--- config.mk ---
export PLATFORM = ihp-sg13g2
export DESIGN_NAME = simon_sequencer
export DESIGN_NICKNAME = d
export VERILOG_FILES = /design/src/rtl/simon_sequencer.sv
export SDC_FILE = /design/constraint.sdc
export NUM_CORES = 1
export LEC_CHECK = 0
export ABC_AREA = 1
export BUFFER_PORTS_ARGS = -buffer_cell sg13g2_buf_2
export CAP_MARGIN = 20
export CORE_MARGIN = 24
export CORE_UTILIZATION = 56
export CTS_CLUSTER_DIAMETER = 80
export DETAILED_ROUTE_END_ITERATION = 8
export PLACE_DENSITY = 0.79
export SETUP_SLACK_MARGIN = 0.02
export SLEW_MARGIN = 20
export SYNTH_ARGS = -nofsm -noshare
export SYNTH_HDL_FRONTEND = slang
export SYNTH_SLANG_ARGS = --single-unit
--- constraint.sdc ---
create_clock -name clk -period 1.6 [get_ports clk]
set_input_delay 0.24 -clock clk [delete_from_list [all_inputs] [get_ports clk]]
set_output_delay 0.24 -clock clk [all_outputs]
set_load 0.05 [all_outputs]
--- src/rtl/simon_sequencer.sv ---
// Simon Says game controller: grows a pseudo-random colour sequence in external memory,
// plays it on the LEDs and checks the player's presses. Optional macro: SIMON_INPUT_TIMEOUT_EN.
module simon_sequencer #(
    parameter int          DEPTH         = 30,
    parameter int          PTR_W         = 5,
    parameter int          DATA_W        = 6,
    parameter int          ON_TICKS      = 4,
    parameter int          OFF_TICKS     = 2,
    parameter logic [15:0] LFSR_SEED     = 16'hACE1,
    parameter int          TIMEOUT_TICKS = 1000
) (
    input  logic              clk,
    input  logic              rst_n,
    input  logic              start,
    input  logic              btn_valid,
    input  logic [1:0]        btn_color,
    output logic              mem_w_en,
    output logic [PTR_W-1:0]  mem_w_ptr,
    output logic [DATA_W-1:0] mem_w_data,
    output logic              mem_r_en,
    output logic [PTR_W-1:0]  mem_r_ptr,
    input  logic [DATA_W-1:0] mem_r_data,
    output logic              led_en,
    output logic [1:0]        led_color,
    output logic [PTR_W-1:0]  level,
    output logic              await_input,
    output logic              win,
    output logic              lose
);

    localparam logic [15:0]      SEED    = (LFSR_SEED == 16'h0) ? 16'hACE1 : LFSR_SEED;
    localparam logic [PTR_W-1:0] DEPTH_P = PTR_W'(DEPTH);

    typedef enum logic [3:0] {
        S_IDLE, S_APPEND, S_PLAY_RD, S_PLAY_ON, S_PLAY_OFF,
        S_IN_RD, S_IN_WAIT, S_WIN, S_LOSE
    } state_t;

`ifdef SIMON_INPUT_TIMEOUT_EN
    localparam int PLAY_MAX = (ON_TICKS > OFF_TICKS) ? ON_TICKS : OFF_TICKS;
    localparam int TICK_MAX = (TIMEOUT_TICKS > PLAY_MAX) ? TIMEOUT_TICKS : PLAY_MAX;
`else
    localparam int TICK_MAX = (ON_TICKS > OFF_TICKS) ? ON_TICKS : OFF_TICKS;
`endif
    localparam int TICK_W = $clog2(TICK_MAX + 1);

    state_t            state, state_next;
    logic [PTR_W-1:0]  idx;
    logic [15:0]       lfsr;
    logic [1:0]        shown_color, expected_color;
    logic [TICK_W-1:0] tick;
    logic              on_done, off_done, last_step, timed_out;
    logic              unused_ok;

    assign on_done   = (tick == TICK_W'(ON_TICKS - 1));
    assign off_done  = (tick == TICK_W'(OFF_TICKS - 1));
    assign last_step = ((idx + 1'b1) == level);

`ifdef SIMON_INPUT_TIMEOUT_EN
    assign timed_out = (tick == TICK_W'(TIMEOUT_TICKS - 1));
    assign unused_ok = ^mem_r_data[DATA_W-1:2];
`else
    assign timed_out = 1'b0;
    assign unused_ok = ^{mem_r_data[DATA_W-1:2], (TIMEOUT_TICKS != 0)};
`endif

    always_ff @(posedge clk) begin
        if (!rst_n) begin
            state <= S_IDLE;
        end else begin
            state <= state_next;
        end
    end

    always_comb begin
        state_next = state;
        case (state)
            S_IDLE, S_WIN, S_LOSE: if (start) state_next = S_APPEND;
            S_APPEND:   state_next = S_PLAY_RD;
            S_PLAY_RD:  state_next = S_PLAY_ON;
            S_PLAY_ON:  if (on_done) state_next = S_PLAY_OFF;
            S_PLAY_OFF: if (off_done) state_next = last_step ? S_IN_RD : S_PLAY_RD;
            S_IN_RD:    state_next = S_IN_WAIT;
            S_IN_WAIT: begin
                // a press in the timeout's final cycle still takes priority
                if (btn_valid) begin
                    if (btn_color != expected_color) state_next = S_LOSE;
                    else if (!last_step)             state_next = S_IN_RD;
                    else if (level == DEPTH_P)       state_next = S_WIN;
                    else                             state_next = S_APPEND;
                end else if (timed_out) begin
                    state_next = S_LOSE;
                end
            end
            default: state_next = S_IDLE;
        endcase
    end

    always_ff @(posedge clk) begin
        if (!rst_n) begin
            lfsr           <= SEED;
            level          <= '0;
            idx            <= '0;
            shown_color    <= 2'b00;
            expected_color <= 2'b00;
            tick           <= '0;
        end else begin
            if (state_next != state)          tick <= '0;
            else if (tick != {TICK_W{1'b1}})  tick <= tick + 1'b1;
            case (state)
                S_IDLE, S_WIN, S_LOSE: if (start) level <= '0;
                S_APPEND: begin
                    lfsr  <= {lfsr[0] ^ lfsr[2] ^ lfsr[3] ^ lfsr[5], lfsr[15:1]};
                    level <= level + 1'b1;
                    idx   <= '0;
                end
                S_PLAY_RD:  shown_color <= mem_r_data[1:0];
                S_PLAY_OFF: if (off_done) idx <= last_step ? '0 : idx + 1'b1;
                S_IN_RD:    expected_color <= mem_r_data[1:0];
                S_IN_WAIT:  if (btn_valid && (btn_color == expected_color)) idx <= idx + 1'b1;
                default: ;
            endcase
        end
    end

    always_comb begin
        mem_w_en    = 1'b0;
        mem_w_ptr   = '0;
        mem_w_data  = '0;
        mem_r_en    = 1'b0;
        mem_r_ptr   = '0;
        led_en      = 1'b0;
        led_color   = 2'b00;
        await_input = 1'b0;
        win         = 1'b0;
        lose        = 1'b0;
        case (state)
            S_APPEND: begin
                mem_w_en   = 1'b1;
                mem_w_ptr  = level;
                mem_w_data = {{(DATA_W-2){1'b0}}, lfsr[1:0]};
            end
            S_PLAY_RD, S_IN_RD: begin
                mem_r_en  = 1'b1;
                mem_r_ptr = idx;
            end
            S_PLAY_ON: begin
                led_en    = 1'b1;
                led_color = shown_color;
            end
            S_IN_WAIT: await_input = 1'b1;
            S_WIN:     win = 1'b1;
            S_LOSE:    lose = 1'b1;
            default: ;
        endcase
    end

endmodule
--- ihp-sg13g2_excerpts/config.mk ---
# Excerpt of ihp-sg13g2/config.mk
# The design's config.mk overrides what is set with ?=.
export DONT_USE_CELLS += \
sg13g2_lgcp_1 \
sg13g2_sighold \
sg13g2_slgcp_1 \
sg13g2_dfrbp_2
export IO_PLACER_V ?= Metal2
export IO_PLACER_H ?= Metal3
export MIN_ROUTING_LAYER    ?= Metal2
export MAX_ROUTING_LAYER    ?= Metal5
--- ihp-sg13g2_excerpts/tech.lef ---
# Excerpt of ihp-sg13g2/lef/sg13g2_tech.lef
LAYER Metal1
  TYPE ROUTING ;
  DIRECTION HORIZONTAL ;
  PITCH 0.42 ;
  WIDTH 0.16 ;
END Metal1
LAYER Metal2
  TYPE ROUTING ;
  DIRECTION VERTICAL ;
  PITCH 0.48 ;
  WIDTH 0.20 ;
END Metal2
LAYER Metal3
  TYPE ROUTING ;
  DIRECTION HORIZONTAL ;
  PITCH 0.42 ;
  WIDTH 0.20 ;
END Metal3
LAYER Metal4
  TYPE ROUTING ;
  DIRECTION VERTICAL ;
  PITCH 0.48 ;
  WIDTH 0.20 ;
END Metal4
LAYER Metal5
  TYPE ROUTING ;
  DIRECTION HORIZONTAL ;
  PITCH 0.42 ;
  WIDTH 0.20 ;
END Metal5
# Excerpt of ihp-sg13g2/lef/sg13g2_stdcell.lef
SITE CoreSite
  CLASS CORE ;
  SIZE 0.48 BY 3.78 ;
END CoreSite
--- ihp-sg13g2_excerpts/setRC.tcl ---
# Excerpt of ihp-sg13g2/setRC.tcl
# kohm/um and pF/um, for estimates until the routed wires are extracted.
set_layer_rc -layer Metal2 -resistance 2.53519E-03 -capacitance 1.69121E-04
set_layer_rc -layer Metal3 -resistance 1.54329E-03 -capacitance 1.82832E-04
set_layer_rc -layer Metal4 -resistance 6.31424E-04 -capacitance 1.66454E-04
set_layer_rc -layer Metal5 -resistance 6.84051E-04 -capacitance 8.57431E-05
set_wire_rc -signal -resistance 2.07259E-03 -capacitance 1.73072E-04
set_wire_rc -clock -resistance 2.48603E-03 -capacitance 1.44812E-04
--- ihp-sg13g2_excerpts/cells.lib ---
/* Parts of the Liberty data used for synthesis and timing (excerpt, values as in the source). It
   holds, for a selection of cell families, the type with the most total area after synthesis (run
   1). It also covers part of the worst setup path after synthesis (run 1). Delay tables are given
   for some arcs of that path, cut to the rows and columns near its slews and loads. Further tables
   are examples, with their first few index points only. Everything else is left out. */
/* ihp-sg13g2/lib/sg13g2_stdcell_typ_1p20V_25C.lib */
library (sg13g2_stdcell_typ_1p20V_25C) {
  delay_model : table_lookup;
  capacitive_load_unit (1,pf);
  leakage_power_unit : "1pW";
  time_unit : "1ns";
  voltage_unit : "1V";
  input_threshold_pct_fall : 50;
  input_threshold_pct_rise : 50;
  nom_temperature : 25;
  nom_voltage : 1.2;
  output_threshold_pct_fall : 50;
  output_threshold_pct_rise : 50;
  slew_lower_threshold_pct_fall : 20;
  slew_lower_threshold_pct_rise : 20;
  slew_upper_threshold_pct_fall : 80;
  slew_upper_threshold_pct_rise : 80;
  operating_conditions (sg13g2_stdcell_typ_1p20V_25C) {
    process : 1;
    temperature : 25;
    voltage : 1.2;
  }
  power_lut_template (POWER_7x7ds1) {
    variable_1 : input_transition_time;
    variable_2 : total_output_net_capacitance;
  }
  lu_table_template (TIMING_DELAY_7x7ds1) {
    variable_1 : input_net_transition;
    variable_2 : total_output_net_capacitance;
  }
  power_lut_template (passive_POWER_7x1ds1) {
    variable_1 : input_transition_time;
  }
  cell (sg13g2_a21oi_1) {
    area : 9.072;
    cell_leakage_power : 114.477;
    pin (Y) {
      direction : "output";
      function : "!((A1*A2)+B1)";
      internal_power () {
        related_pin : "B1";
        rise_power (POWER_7x7ds1) {
          index_1 ("0.0186, 0.0966, 0.174");
          index_2 ("0.001, 0.0234, 0.039");
          values ( \
            "0.00220478, 0.00264468, 0.0026041", \
            "0.00214634, 0.00240001, 0.00244723", \
            "0.00229774, 0.00232475, 0.00238325" \
          );
        }
      }
    }
    pin (A1) {
      direction : "input";
      capacitance : 0.00301392;
      rise_capacitance : 0.00298592;
      fall_capacitance : 0.00304192;
    }
    pin (A2) {
      direction : "input";
      capacitance : 0.00304949;
      rise_capacitance : 0.00309582;
      fall_capacitance : 0.00300316;
    }
    pin (B1) {
      direction : "input";
      capacitance : 0.00287829;
      rise_capacitance : 0.0029488;
      fall_capacitance : 0.00280779;
    }
  }
  cell (sg13g2_dfrbpq_1) {
    area : 48.9888;
    cell_leakage_power : 510.516;
    pin (Q) {
      direction : "output";
      function : "IQ";
      timing () {
        related_pin : "CLK";
        timing_sense : non_unate;
        timing_type : rising_edge;
        cell_fall (TIMING_DELAY_7x7ds1) {
          index_1 ("0.0186, 0.0966, 0.174");
          index_2 ("0.001, 0.0234");
          values ( \
            "0.154285, 0.209118", \
            "0.191894, 0.246853", \
            "0.217177, 0.272107" \
          );
        }
      }
    }
    pin (CLK) {
      direction : "input";
      capacitance : 0.00276968;
      rise_capacitance : 0.00296935;
      fall_capacitance : 0.00253673;
      internal_power () {
        rise_power (passive_POWER_7x1ds1) {
          index_1 ("0.0186, 0.0966");
          values ( \
            "0.0110468, 0.0106605" \
          );
        }
      }
    }
    pin (D) {
      direction : "input";
      capacitance : 0.00141962;
      rise_capacitance : 0.00140953;
      fall_capacitance : 0.00142972;
    }
    pin (RESET_B) {
      direction : "input";
      capacitance : 0.00508666;
      rise_capacitance : 0.00509659;
      fall_capacitance : 0.00507838;
    }
    ff (IQ,IQN) {
      clear : "RESET_B'";
      clocked_on : "CLK";
      next_state : "D";
    }
  }
  cell (sg13g2_inv_1) {
    area : 5.4432;
    pin (Y) {
      direction : "output";
      function : "!(A)";
      timing () {
        related_pin : "A";
        timing_sense : negative_unate;
        timing_type : combinational;
        cell_fall (TIMING_DELAY_7x7ds1) {
          index_1 ("0.174, 0.3294");
          index_2 ("0.001, 0.0234");
          values ( \
            "0.0504068, 0.151895", \
            "0.0639681, 0.20284" \
          );
        }
      }
    }
    pin (A) {
      direction : "input";
      capacitance : 0.00286745;
      rise_capacitance : 0.0029192;
      fall_capacitance : 0.00281571;
    }
  }
  cell (sg13g2_nand2_1) {
    area : 7.2576;
    cell_leakage_power : 81.2456;
    pin (Y) {
      direction : "output";
      function : "!(A*B)";
      timing () {
        related_pin : "A";
        timing_sense : negative_unate;
        timing_type : combinational;
        cell_rise (TIMING_DELAY_7x7ds1) {
          index_1 ("0.174, 0.3294, 0.6408");
          index_2 ("0.039, 0.0648, 0.108");
          values ( \
            "0.213434, 0.287968, 0.407899", \
            "0.278617, 0.36541, 0.493274", \
            "0.37664, 0.49014, 0.644312" \
          );
        }
      }
    }
    pin (A) {
      direction : "input";
      capacitance : 0.00288593;
      rise_capacitance : 0.00292764;
      fall_capacitance : 0.00284422;
    }
    pin (B) {
      direction : "input";
      capacitance : 0.00297812;
      rise_capacitance : 0.00309603;
      fall_capacitance : 0.0028602;
    }
  }
  cell (sg13g2_nand3_1) {
    area : 9.072;
    pin (Y) {
      direction : "output";
      function : "!(A*B*C)";
      timing () {
        related_pin : "A";
        timing_sense : negative_unate;
        timing_type : combinational;
        cell_fall (TIMING_DELAY_7x7ds1) {
          index_1 ("0.0186, 0.0966, 0.174");
          index_2 ("0.001, 0.0234");
          values ( \
            "0.0439296, 0.180243", \
            "0.0694206, 0.217081", \
            "0.0856332, 0.252329" \
          );
        }
      }
    }
    pin (A) {
      direction : "input";
      capacitance : 0.00287977;
      rise_capacitance : 0.00291574;
      fall_capacitance : 0.0028438;
    }
    pin (B) {
      direction : "input";
      capacitance : 0.00300949;
      rise_capacitance : 0.00311491;
      fall_capacitance : 0.00290407;
    }
    pin (C) {
      direction : "input";
      capacitance : 0.00297917;
      rise_capacitance : 0.00310025;
      fall_capacitance : 0.00285809;
    }
  }
  cell (sg13g2_nor2_1) {
    area : 7.2576;
    pin (Y) {
      direction : "output";
      function : "!(A+B)";
      timing () {
        related_pin : "B";
        timing_sense : negative_unate;
        timing_type : combinational;
        cell_rise (TIMING_DELAY_7x7ds1) {
          index_1 ("0.0186, 0.0966, 0.174, 0.3294");
          index_2 ("0.001, 0.0234, 0.039, 0.0648, 0.108");
          values ( \
            "0.0354437, 0.167884, 0.257977, 0.406183, 0.654438", \
            "0.0583183, 0.203188, 0.293381, 0.442158, 0.690831", \
            "0.0706742, 0.236449, 0.327929, 0.476635, 0.725244", \
            "0.0875366, 0.294866, 0.395804, 0.54924, 0.798443" \
          );
        }
      }
    }
    pin (A) {
      direction : "input";
      capacitance : 0.00304068;
      rise_capacitance : 0.00301218;
      fall_capacitance : 0.00306918;
    }
    pin (B) {
      direction : "input";
      capacitance : 0.00291906;
      rise_capacitance : 0.00299277;
      fall_capacitance : 0.00284534;
    }
  }
  cell (sg13g2_o21ai_1) {
    area : 9.072;
    cell_leakage_power : 126.64;
    pin (Y) {
      direction : "output";
      function : "!((A1+A2)*B1)";
    }
    pin (A1) {
      direction : "input";
      capacitance : 0.00337155;
      rise_capacitance : 0.00346418;
      fall_capacitance : 0.00327892;
    }
    pin (A2) {
      direction : "input";
      capacitance : 0.0033406;
      rise_capacitance : 0.00352754;
      fall_capacitance : 0.00315366;
    }
    pin (B1) {
      direction : "input";
      capacitance : 0.00320963;
      rise_capacitance : 0.00329962;
      fall_capacitance : 0.00311964;
    }
  }
}
The excerpt's cells in the synthesized netlist (run 1)
Cells by type: dfrbpq_1 (count 37, area of all instances 1812.6 sq um); a21oi_1 (count 36, area of all instances 326.6 sq um); nand2_1 (count 45, area of all instances 326.6 sq um); o21ai_1 (count 25, area of all instances 226.8 sq um); inv_1 (count 41, area of all instances 223.2 sq um); nor2_1 (count 29, area of all instances 210.5 sq um); nand3_1 (count 11, area of all instances 99.8 sq um); other types (18) (count 62, area of all instances 631.4 sq um); total (count 286, area of all instances 3857.4 sq um).

Slew, load and delay along the worst setup path after synthesis (run 1)
Ideal clock, no wire load.

Path kind: reg2out. Launch clock arrival: 0.0000 ns.

Arcs: dfrbpq_1 (timing arc CLK -> Q, edge in and out rise -> fall, input transition 0.0000 ns, load 0.0228 pF, arc delay 0.1987 ns, arrival at the output 0.1987 ns); nor2_1 (timing arc B -> Y, edge in and out fall -> rise, input transition 0.0770 ns, load 0.0091 pF, arc delay 0.1039 ns, arrival at the output 0.3025 ns); nand3_1 (timing arc A -> Y, edge in and out rise -> fall, input transition 0.1010 ns, load 0.0181 pF, arc delay 0.1837 ns, arrival at the output 0.4862 ns); nand2_1 (timing arc A -> Y, edge in and out fall -> rise, input transition 0.1750 ns, load 0.0529 pF, arc delay 0.2541 ns, arrival at the output 0.7403 ns); inv_1 (timing arc A -> Y, edge in and out rise -> fall, input transition 0.2355 ns, load 0.0171 pF, arc delay 0.1392 ns, arrival at the output 0.8795 ns); nor2_1 (timing arc B -> Y, edge in and out fall -> rise, input transition 0.1004 ns, load 0.0500 pF, arc delay 0.3585 ns, arrival at the output 1.2380 ns).

Arrival time: 1.2380 ns. Required time: 1.3600 ns. Path slack: 0.1220 ns.

==> results.md, run 1 <==
* Initial DRT Pass Iterations at 4
* FILL cells at 351
* Die Y at 131.0 um
* Drt wl/cell at 18.85 um
* Slowest-stage cell, CP: dfrbpq_1
* Area of the die at 17160 um2
* CTS Buffer Depth at 2
* Routed vias at between 1500 and 2000
* P_int at 1.962 mW
* Logic pwr share at 0.257
* CP startpoint: state[2]
* Antenna viol nets, final at 0
* Worst EP required at 1.36 ns
* Max-fanout violation count at 0
* Lkg Pwr at 138.2 nW
* Tot GR Track Use at 0.05781
* Synthesized flop and latch total at 37
* Drc violations at 0
* Synth Warn # at 1
* Cells along the critical path: nor2_1, nand2_1, buf_2, buf_1, nor2_1, buf_4
* Synthesized area at 3857 um2
* Clock latency on the worst-skew pair at 0.22 ns
* Status: finished, final reports clean
* CP most frequent cell: nor2_1
* Pin count of the biggest net entering global routing at 9
* # setup viols final at 0
* Routed Wire Length at around 7.0 mm
* Core Area at 6554 um2
* Antenna violations before repair at 0
* Synth Instances at 286
* Total CTS buffers at 9
* Max-Slew Margin vs Limit at 0.8804
* Top-area cell type share of the netlist area at 0.4699
* Final min period at 1.438 ns
* Final Skew at 0.005854 ns
* Pwr/cell area at slightly below 600 nW/um2
* Most frequent cell after synthesis: nand2_1
* Part of the power in the clock network at 0.157
* Reg power frac at 0.586
* Top delay family on crit path: buffers and inverters
* Synth unique cells at 25
* Register Area at 1814 um2
* Period Utilization, post-route at 0.8985
* FF-to-FF Start: state[2]
* Hold Path Origin: rst_n
* DP HPWL at ~5.6 mm
* Register area share after synthesis at 0.4699
* Post-synth top cells: 45 x nand2_1, 41 x inv_1, 37 x dfrbpq_1
* Min setup slack post-route at 0.1624 ns
* CTS H-tree lvls at 3
* Avg Inst Size Synth at 13.49 um2
* DRT iter0 DRCs at between 100 and 150
* Share of layout cells above drive strength 1 at 0.1698
* Port Buffer Count at 32
* CTS Root Buffer Type: buf_4
* Top FF cell, synth: dfrbpq_1
* RSZ-0062 raised after global routing: no
* Initial Util at 0.5886
* CP endpoint kind: output pin
* Reg clk slew, reported paths at roughly 0.040 ns
* Crit Path Class: reg -> out
* Well Taps at 0
* Sw frac at 0.2789
* Number of global-route vias before repair at 1943
* Max-slew violations at 0
* Place WS at 0.2975 ns
* Final #Nets at 382
* Highest clock rate at 695.6 MHz
* Inst Count DP at around 360
* Row Count at 21
* Switching pwr at between 700 and 800 uW
* Final core utilization at 0.7032
* Type of origin of the critical path: flop
* Vias per cell at 5.261
* TritonCTS Sinks at 37
* Die W at 131.0 um
* VDD IR max at 0.004050 V
* RD Place Congestion at approximately 0.49
* Setup TNS at 0 ns
* N_diodes at 0
* Non-filler instance count after layout at 371
* WP buf/inv at 3
* First-pass GRT wire length at 11.28 mm
* Hold violation count in the final report at 0
* CP arrival at 1.20 ns
* TritonCTS clock tree: done
* Grt ovf at 0
* Class of the worst hold path: in -> reg
* Area grow syn2layout at 19.47%
* Largest area contributor in the netlist: dfrbpq_1
* Slowest stage delay, CP at approximately 0.24 ns
* Area occupied by multi-input gates at between 1500 and 2000 um2
* Crit-path max FO at 8
* Top cells by area, synth: dfrbpq_1 47%, a21oi_1 8.5%, nand2_1 8.5%, o21ai_1 5.9%, inv_1 5.8%
* IO Pins at between 40 and 50
* Max-cap violations at 0
* Actual slew at the worst max-slew pin at 0.2999 ns
[worst paths after layout]
kind / cells past startpoint / slack, ns / to
setup / recovery: 6 / 0.16 / mem_w_data[1]
hold reg to reg: 2 / 0.29 / lfsr[12]
setup reg to reg: 12 / 0.29 / tick[2]
hold / removal: 3 / 0.20 / lfsr[8]
[logic make-up after synthesis]
kind of cell	synth area share
simple gates	0.2502
compound gates	0.1609
buf+inv	0.08890
flops	0.4699
xor+xnor	0.02634
other cells	0.003763
[layout make-up]
| cell class | instances | area share |
|---|---|---|
| Clock buffer | 9 | 0.02835 |
| Clock inverter | 3 | 0.003543 |
| Inverter | 46 | 0.05748 |
| Multi-Input combinational cell | 190 | 0.3669 |
| Sequential cell | 37 | 0.3937 |
| Tie cell | 41 | 0.06457 |
| Timing Repair Buffer | 45 | 0.08543 |
[cells in the final DEF, fill, tap and decap left out, types with 6 or more instances in the layout]
cell type,instances
nand2_1,44
inv_1,43
tiehi,37
a21oi_1,36
dfrbpq_1,36
buf_2,33
nor2_1,29
o21ai_1,25
nand3_1,11
buf_1,11
buf_4,10
nor2b_1,7
nor2_2,6
nand2_2,6
[state kept, by name (all words and copies together), names as in the netlist]
register,cells
shown_color,2
expected_color,2
idx,5
lfsr,16
level,5
tick,3
state,4
[metal layers]
metal	vias up	GRT usage	routed length, um
Metal5	-	0	10
Metal4	2	0.0005308	295
Metal3	64	0.08362	2888
Metal2	821	0.1558	3799
Metal1	1065	-	-
[worst reg2reg max path, stage by stage (launching register included)]
cell and delay (ns):
dfrbpq_1 0.26, inv_4 0.05, nor2_2 0.09, inv_2 0.06, o21ai_1 0.17, nand2_2 0.10
inv_2 0.05, nor2_1 0.04, nor4_2 0.12, nand2_1 0.09, nor2_2 0.06, nand2_2 0.06
nor2b_1 0.05
[through the flow]
stage | hold slack, ns | cell area [um2] | power (mW)
global placement | 0.2791 | 4447 | 2.282
CTS | 0.1849 | 4594 | 2.725
global route | 0.1831 | 4609 | 2.875
floorplan | 0.2666 | 4140 | 2.107
finish | 0.1986 | 4609 | 2.721
detailed placement | 0.2834 | 4447 | 2.297
[power groups by stage]
stage	clock (mW)	sequential, mW	combinational (mW)
final	0.428	1.59	0.699
after floorplan	0	1.60	0.511
after global routing	0.476	1.61	0.789
after detailed placement	0	1.61	0.690
after CTS	0.441	1.59	0.692
after global placement	0	1.60	0.682
[repair_timing]
| action | in CTS | in global routing |
|---|---|---|
| setup buffers | 0 | 0 |
| endpoints found under the setup margin | 0 | 9 |
| hold buffers | 0 | 0 |
| gates resized for setup | 0 | 5 |
| hold endpoints to repair | 0 | 0 |
Note: power is estimated with default switching activity, not from simulation.
==> run 2: changes to the inputs <==
--- a/config.mk
+++ b/config.mk
@@ -8,11 +8,12 @@
 export ABC_AREA = 1
 export BUFFER_PORTS_ARGS = -buffer_cell sg13g2_buf_2
 export CAP_MARGIN = 20
+export CORE_ASPECT_RATIO = 1.4
 export CORE_MARGIN = 24
 export CORE_UTILIZATION = 56
 export CTS_CLUSTER_DIAMETER = 80
 export DETAILED_ROUTE_END_ITERATION = 8
-export PLACE_DENSITY = 0.79
+export PLACE_DENSITY = 0.82
 export SETUP_SLACK_MARGIN = 0.02
 export SLEW_MARGIN = 20
 export SYNTH_ARGS = -nofsm -noshare
==> results.md, run 2 (synthesis gave the netlist of run 1 again) <==
* Status: finished, final reports clean (unchanged)
* Grt ovf at 0 (unchanged)
* N_diodes at 0 (unchanged)
* RD Place Congestion at 0.5194 (was 0.4944)
* Port Buffer Count at 32 (unchanged)
* Final Skew at 0.005240 ns (was 0.005854 ns)
* CTS Buffer Depth at 2 (unchanged)
* DP HPWL at 5.784 mm (was 5.592 mm)
* Setup TNS at 0 ns (unchanged)
* Antenna violations before repair at 0 (unchanged)
* Actual slew at the worst max-slew pin at 0.2937 ns (was 0.2999 ns)
* FILL cells at 340 (was 351)
* Total CTS buffers at 9 (unchanged)
* Commonest non-fill, non-tap cell in the layout: inv_1 (was nand2_1)
* Drc violations at 0 (unchanged)
* Area grow syn2layout at 20.08% (was 19.47%)
* Vias per cell at 5.166 (was 5.261)
* CP most frequent cell: nor2_1 (unchanged)
* Antenna viol nets, final at 0 (unchanged)
* Max-cap violations at 0 (unchanged)
* Hold violation count in the final report at 0 (unchanged)
* Slowest stage delay, CP at 0.25 ns (was 0.24 ns)
* Routed vias at 1927 (was 1952)
* First-pass GRT wire length at 11.54 mm (was 11.28 mm)
* Period Utilization, post-route at 0.9174 (was 0.8985)
* Highest clock rate at 681.3 MHz (was 695.6 MHz)
* Commonest cells after routing, fill and taps aside: 44 x inv_1, 43 x nand2_1, 37 x dfrbpq_1, 37 x tiehi, 36 x a21oi_1 (was 44 x nand2_1, 43 x inv_1, 37 x tiehi)
* Routed Wire Length at 6.940 mm (was 6.993 mm)
* Drt wl/cell at 18.61 um (was 18.85 um)
* Type of origin of the critical path: flop (unchanged)
* VDD IR max at 0.005186 V (was 0.004050 V)
* TritonCTS Sinks at 37 (unchanged)
* Class of the worst hold path: in -> reg (unchanged)
* Worst EP required at 1.36 ns (about the same)
* Die Y at 146.2 um (was 131.0 um)
* Top delay family on crit path: simple AND/OR/NAND/NOR gates (was buffers and inverters)
* Max reg flops at 16 (unchanged)
* Slowest-stage cell, CP: dfrbpq_1 (unchanged)
* Pin count of the biggest net entering global routing at 9 (unchanged)
* Max-fanout violation count at 0 (unchanged)
* Clock latency on the worst-skew pair at 0.22 ns (about the same)
* CTS H-tree lvls at 3 (unchanged)
* Final #Nets at 384 (was 382)
* Core Area at 6623 um2 (was 6554 um2)
* Largest regs: lfsr x16, idx x5, level x5 (unchanged)
* Final min period at 1.468 ns (was 1.438 ns)
* Row Count at 25 (was 21)
* Crit-path max FO at 6 (was 8)
* Area of the die at 17270 um2 (was 17160 um2)
* Max-Slew Margin vs Limit at 0.8829 (was 0.8804)
* RSZ-0062 raised after global routing: no (unchanged)
* Tot GR Track Use at 0.05965 (was 0.05781)
* Initial DRT Pass Iterations at 4 (unchanged)
* Die W at 118.1 um (was 131.0 um)
* Crit Path Class: reg -> out (unchanged)
* Cells along the critical path: inv_2, nor2_1, nand2_2, nand2_1, inv_1, nor2_1, buf_2 (was nor2_1, nand2_1, buf_2, buf_1, nor2_1, buf_4)
* Lkg Pwr at 144.2 nW (was 138.2 nW)
* CTS Root Buffer Type: buf_4 (unchanged)
* # setup viols final at 0 (unchanged)
* Max-slew violations at 0 (unchanged)
* IO Pins at 41 (unchanged)
* Reg with most FFs: lfsr (unchanged)
* WP buf/inv at 3 (unchanged)
* DRT iter0 DRCs at 130 (was 122)
* CP endpoint kind: output pin (unchanged)
* Initial Util at 0.5825 (was 0.5886)
* Share of layout cells above drive strength 1 at 0.1635 (was 0.1698)
* Well Taps at 0 (unchanged)
* CP arrival at 1.23 ns (was 1.20 ns)
* Pwr/cell area at 585.3 nW/um2 (was 590.5 nW/um2)
* Number of global-route vias before repair at 1893 (was 1943)
* TritonCTS clock tree: done (unchanged)
* Reg clk slew, reported paths at 0.04 ns (about the same)
* Hold WS at 0.2100 ns (was 0.1986 ns)
==> run 2: through the flow <==
step,std cells,utilization,power [mW],setup slack [ns],cell area (um2)
after global routing,373,0.6995,2.876,0.01264,4632
after CTS,371,0.6934,2.712,0.02410,4592
final,373,0.6995,2.711,0.1321,4632
after global placement,359,0.6712,2.275,0.2763,4445
after floorplan,325,-,2.107,0.1220,4140
after detailed placement,359,0.6712,2.295,0.2516,4445
==> run 2: worst paths after layout <==
check                              start           end  slack, ns  depth (start not counted)
worst max register to register  state[2]       tick[0]       0.25                         12
worst min-delay path               rst_n       lfsr[8]       0.21                          3
worst min register to register   lfsr[1]       lfsr[1]       0.29                          2
worst max-delay path            state[0]  mem_r_ptr[1]       0.13                          7
==> run 2: area by class of cell <==
cell class	instances	area [um2]	area share
Inverter	46	263.1	0.05680
Sequential cell	37	1813	0.3913
Multi-Input combinational cell	190	1695	0.3658
Tie cell	41	297.6	0.06424
Clock buffer	9	130.6	0.02820
Clock inverter	3	16.33	0.003525
Timing Repair Buffer	47	417.3	0.09009
==> run 2: timing repair <==
item | in CTS | in global routing
setup endpoints to repair | 0 | 8
gates resized for setup | 0 | 5
setup buffers | 0 | 2
hold buffers | 0 | 0
==> run 2: worst min-delay path: cells and delay by family <==
family	cells	cell delay, ns
AO/OA/AOI/OAI	2	0.07
buffers and inverters	1	0.09
==> run 2: layer usage <==
metal | global-route usage | up-vias | wire, um
Metal3 | 0.08437 | 42 | 2731
Metal4 | 0.001353 | 0 | 265
Metal2 | 0.1621 | 815 | 3943
Metal1 | - | 1070 | -
Metal5 | 0 | - | 0
==> run 2: report_power, final <==
part | switching (mW) | internal (mW)
registers | 0.0776 | 1.51
clock network | 0.206 | 0.211
logic | 0.464 | 0.242
==> run 3: changes to the inputs <==
--- a/config.mk
+++ b/config.mk
@@ -10,10 +10,9 @@
 export CAP_MARGIN = 20
 export CORE_ASPECT_RATIO = 1.4
 export CORE_MARGIN = 24
-export CORE_UTILIZATION = 56
+export CORE_UTILIZATION = 30
 export CTS_CLUSTER_DIAMETER = 80
 export DETAILED_ROUTE_END_ITERATION = 8
-export PLACE_DENSITY = 0.82
 export SETUP_SLACK_MARGIN = 0.02
 export SLEW_MARGIN = 20
 export SYNTH_ARGS = -nofsm -noshare
==> results.md, run 3 (synthesis gave the netlist of run 1 again) <==
* Routed Wire Length at 7.732 mm (was 6.940 mm)
* Max-slew violations at 0 (unchanged)
* DRT iter0 DRCs at 105 (was 130)
* Antenna violations before repair at 0 (unchanged)
* Min setup slack post-route at 0.1454 ns (was 0.1321 ns)
* Commonest cells after routing, fill and taps aside: 43 x inv_1, 43 x nand2_1, 37 x tiehi (was 44 x inv_1, 43 x nand2_1, 37 x dfrbpq_1, 37 x tiehi, 36 x a21oi_1)
* DP HPWL at 6.261 mm (was 5.784 mm)
* Number of global-route vias before repair at 1833 (was 1893)
* Grt ovf at 0 (unchanged)
* Sw frac at 0.2859 (was 0.2757)
* Initial Util at 0.3142 (was 0.5825)
* CP most frequent cell: nor2_1 (unchanged)
* Area grow syn2layout at 20.23% (was 20.08%)
* Hold buffer count at CTS at 0 (unchanged)
* Drc violations at 0 (unchanged)
* Tot GR Track Use at 0.04184 (was 0.05965)
* Total power at 2.751 mW (was 2.711 mW)
* Final #Nets at 386 (was 384)
* Drt wl/cell at 20.62 um (was 18.61 um)
* Place WS at 0.1714 ns (was 0.2516 ns)
* Inst Count DP at 359 (unchanged)
* Reg with most FFs: lfsr (unchanged)
* Well Taps at 0 (unchanged)
* CTS Root Buffer Type: buf_4 (unchanged)
* Logic pwr share at 0.261 (was 0.260)
* Die Y at 182.2 um (was 146.2 um)
* CTS H-tree lvls at 3 (unchanged)
* Max-cap violations at 0 (unchanged)
* Setup TNS at 0 ns (unchanged)
* TritonCTS Sinks at 37 (unchanged)
* Slowest stage delay, CP at 0.24 ns (was 0.25 ns)
* Period Utilization, post-route at 0.9091 (was 0.9174)
* Highest clock rate at 687.5 MHz (was 681.3 MHz)
* RSZ-0062 raised after global routing: no (unchanged)
* VDD IR max at 0.003854 V (was 0.005186 V)
* RD Place Congestion at 0.4621 (was 0.5194)
* Grt peak-use layer: Metal2 (unchanged)
* Hold WS at 0.2247 ns (was 0.2100 ns)
* Routed vias at 1968 (was 1927)
* Crit-path max FO at 6 (unchanged)
* Antenna viol nets, final at 0 (unchanged)
* Largest regs: lfsr x16, idx x5, level x5 (unchanged)
* Vias per cell at 5.248 (was 5.166)
* IO Pins at 41 (unchanged)
* Final core utilization at 0.3778 (was 0.6995)
* Grt Metal3 use at 0.05417 (was 0.08437)
* Die W at 143.8 um (was 118.1 um)
* Final instance area at 4638 um2 (was 4632 um2)
* Actual slew at the worst max-slew pin at 0.3095 ns (was 0.2937 ns)
* Slowest-stage cell, CP: dfrbpq_2 (was dfrbpq_1)
* Core Area at 12280 um2 (was 6623 um2)
* Final min period at 1.455 ns (was 1.468 ns)
* Part of the power in the clock network at 0.159 (was 0.154)
* Reg clk slew, reported paths at 0.05 ns (was 0.04 ns)
* Status: finished, final reports clean (unchanged)
* Non-filler instance count after layout at 375 (was 373)
* Pin count of the biggest net entering global routing at 9 (unchanged)
* P_int at 1.964 mW (was 1.963 mW)
* Max reg flops at 16 (unchanged)
* Share of layout cells above drive strength 1 at 0.1653 (was 0.1635)
* Initial DRT Pass Iterations at 4 (unchanged)
* Max-Slew Margin vs Limit at 0.8765 (was 0.8829)
* CTS Buffer Depth at 2 (unchanged)
* CP arrival at 1.21 ns (was 1.23 ns)
* Type of origin of the critical path: flop (unchanged)
* Class of the worst hold path: in -> reg (unchanged)
* Hold violation count in the final report at 0 (unchanged)
* Crit Path Class: reg -> out (unchanged)
* Row Count at 34 (was 25)
* Switching pwr at 786.6 uW (was 747.6 uW)
* Global routing usage on Metal2 at 0.1188 (was 0.1621)
* Total CTS buffers at 9 (unchanged)
* Placed cell areas at 4445 um2 (unchanged)
* Pwr/cell area at 593.3 nW/um2 (was 585.3 nW/um2)
* Reg power frac at 0.580 (was 0.585)
* Clock latency on the worst-skew pair at 0.23 ns (was 0.22 ns)
* Metal4 usage at 0.0008619 (was 0.001353)
* Max-fanout violation count at 0 (unchanged)
* TritonCTS clock tree: done (unchanged)
* First-pass GRT wire length at 12.00 mm (was 11.54 mm)
* CP endpoint kind: output pin (unchanged)
* Cells along the critical path: inv_2, nor2_1, nand2_2, buf_1, nor2_1, buf_4 (was inv_2, nor2_1, nand2_2, nand2_1, inv_1, nor2_1, buf_2)
* Lkg Pwr at 485.5 nW (was 144.2 nW)
* Worst EP required at 1.36 ns (about the same)
* Area of the die at 26200 um2 (was 17270 um2)
* Port Buffer Count at 32 (unchanged)
* # setup viols final at 0 (unchanged)
* Final Skew at 0.005412 ns (was 0.005240 ns)
* N_diodes at 0 (unchanged)
## run 3: cell count changes in the layout (fill, tap and decap cells not counted), sizes merged
cell  before  now
buf       56   58
## run 3: layout make-up
cell class | count | area, um2
Clock buffer | 9 | 130.6
Clock inverter | 3 | 16.33
Fill cell | 831 | 7639
Inverter | 46 | 264.9
Multi-Input combinational cell | 190 | 1695
Sequential cell | 37 | 1814
Tie cell | 41 | 297.6
Timing Repair Buffer | 49 | 419.1
## run 3: layer usage
layer   wire length (um)  part of all wire
Metal4               222             0.029
Metal5                 0                 0
Metal2              4586              0.59
Metal3              2923              0.38
## run 3: path summary, 6_finish.rpt
check | cells after the start | slack, ns | from | to
max | 6 | 0.15 | state[0] | mem_w_data[1]
min | 3 | 0.22 | rst_n | lfsr[14]
max reg2reg | 12 | 0.27 | state[2] | tick[0]
min reg2reg | 2 | 0.29 | shown_color[1] | shown_color[1]
## run 3: timing repair
item / in CTS / in global routing
endpoints found under the setup margin: 5 / 12
pin swaps: 0 / 1
gates resized for setup: 2 / 3
setup buffers: 0 / 4
## run 3: critical path, delay by kind of cell, from the launching register on
kind,cells,cell delay (ns)
flops,1,0.24
simple gates,3,0.40
buf+inv,3,0.37
## run 3: power groups by stage
stage / clock, mW / combinational, mW / sequential [mW]
4_1_cts: 0.449 / 0.708 / 1.59
3_3_place_gp: 0 / 0.687 / 1.61
2_1_floorplan: 0 / 0.511 / 1.60
6_report: 0.438 / 0.717 / 1.60
5_1_grt: 0.491 / 0.806 / 1.61
3_5_place_dp: 0 / 0.702 / 1.61
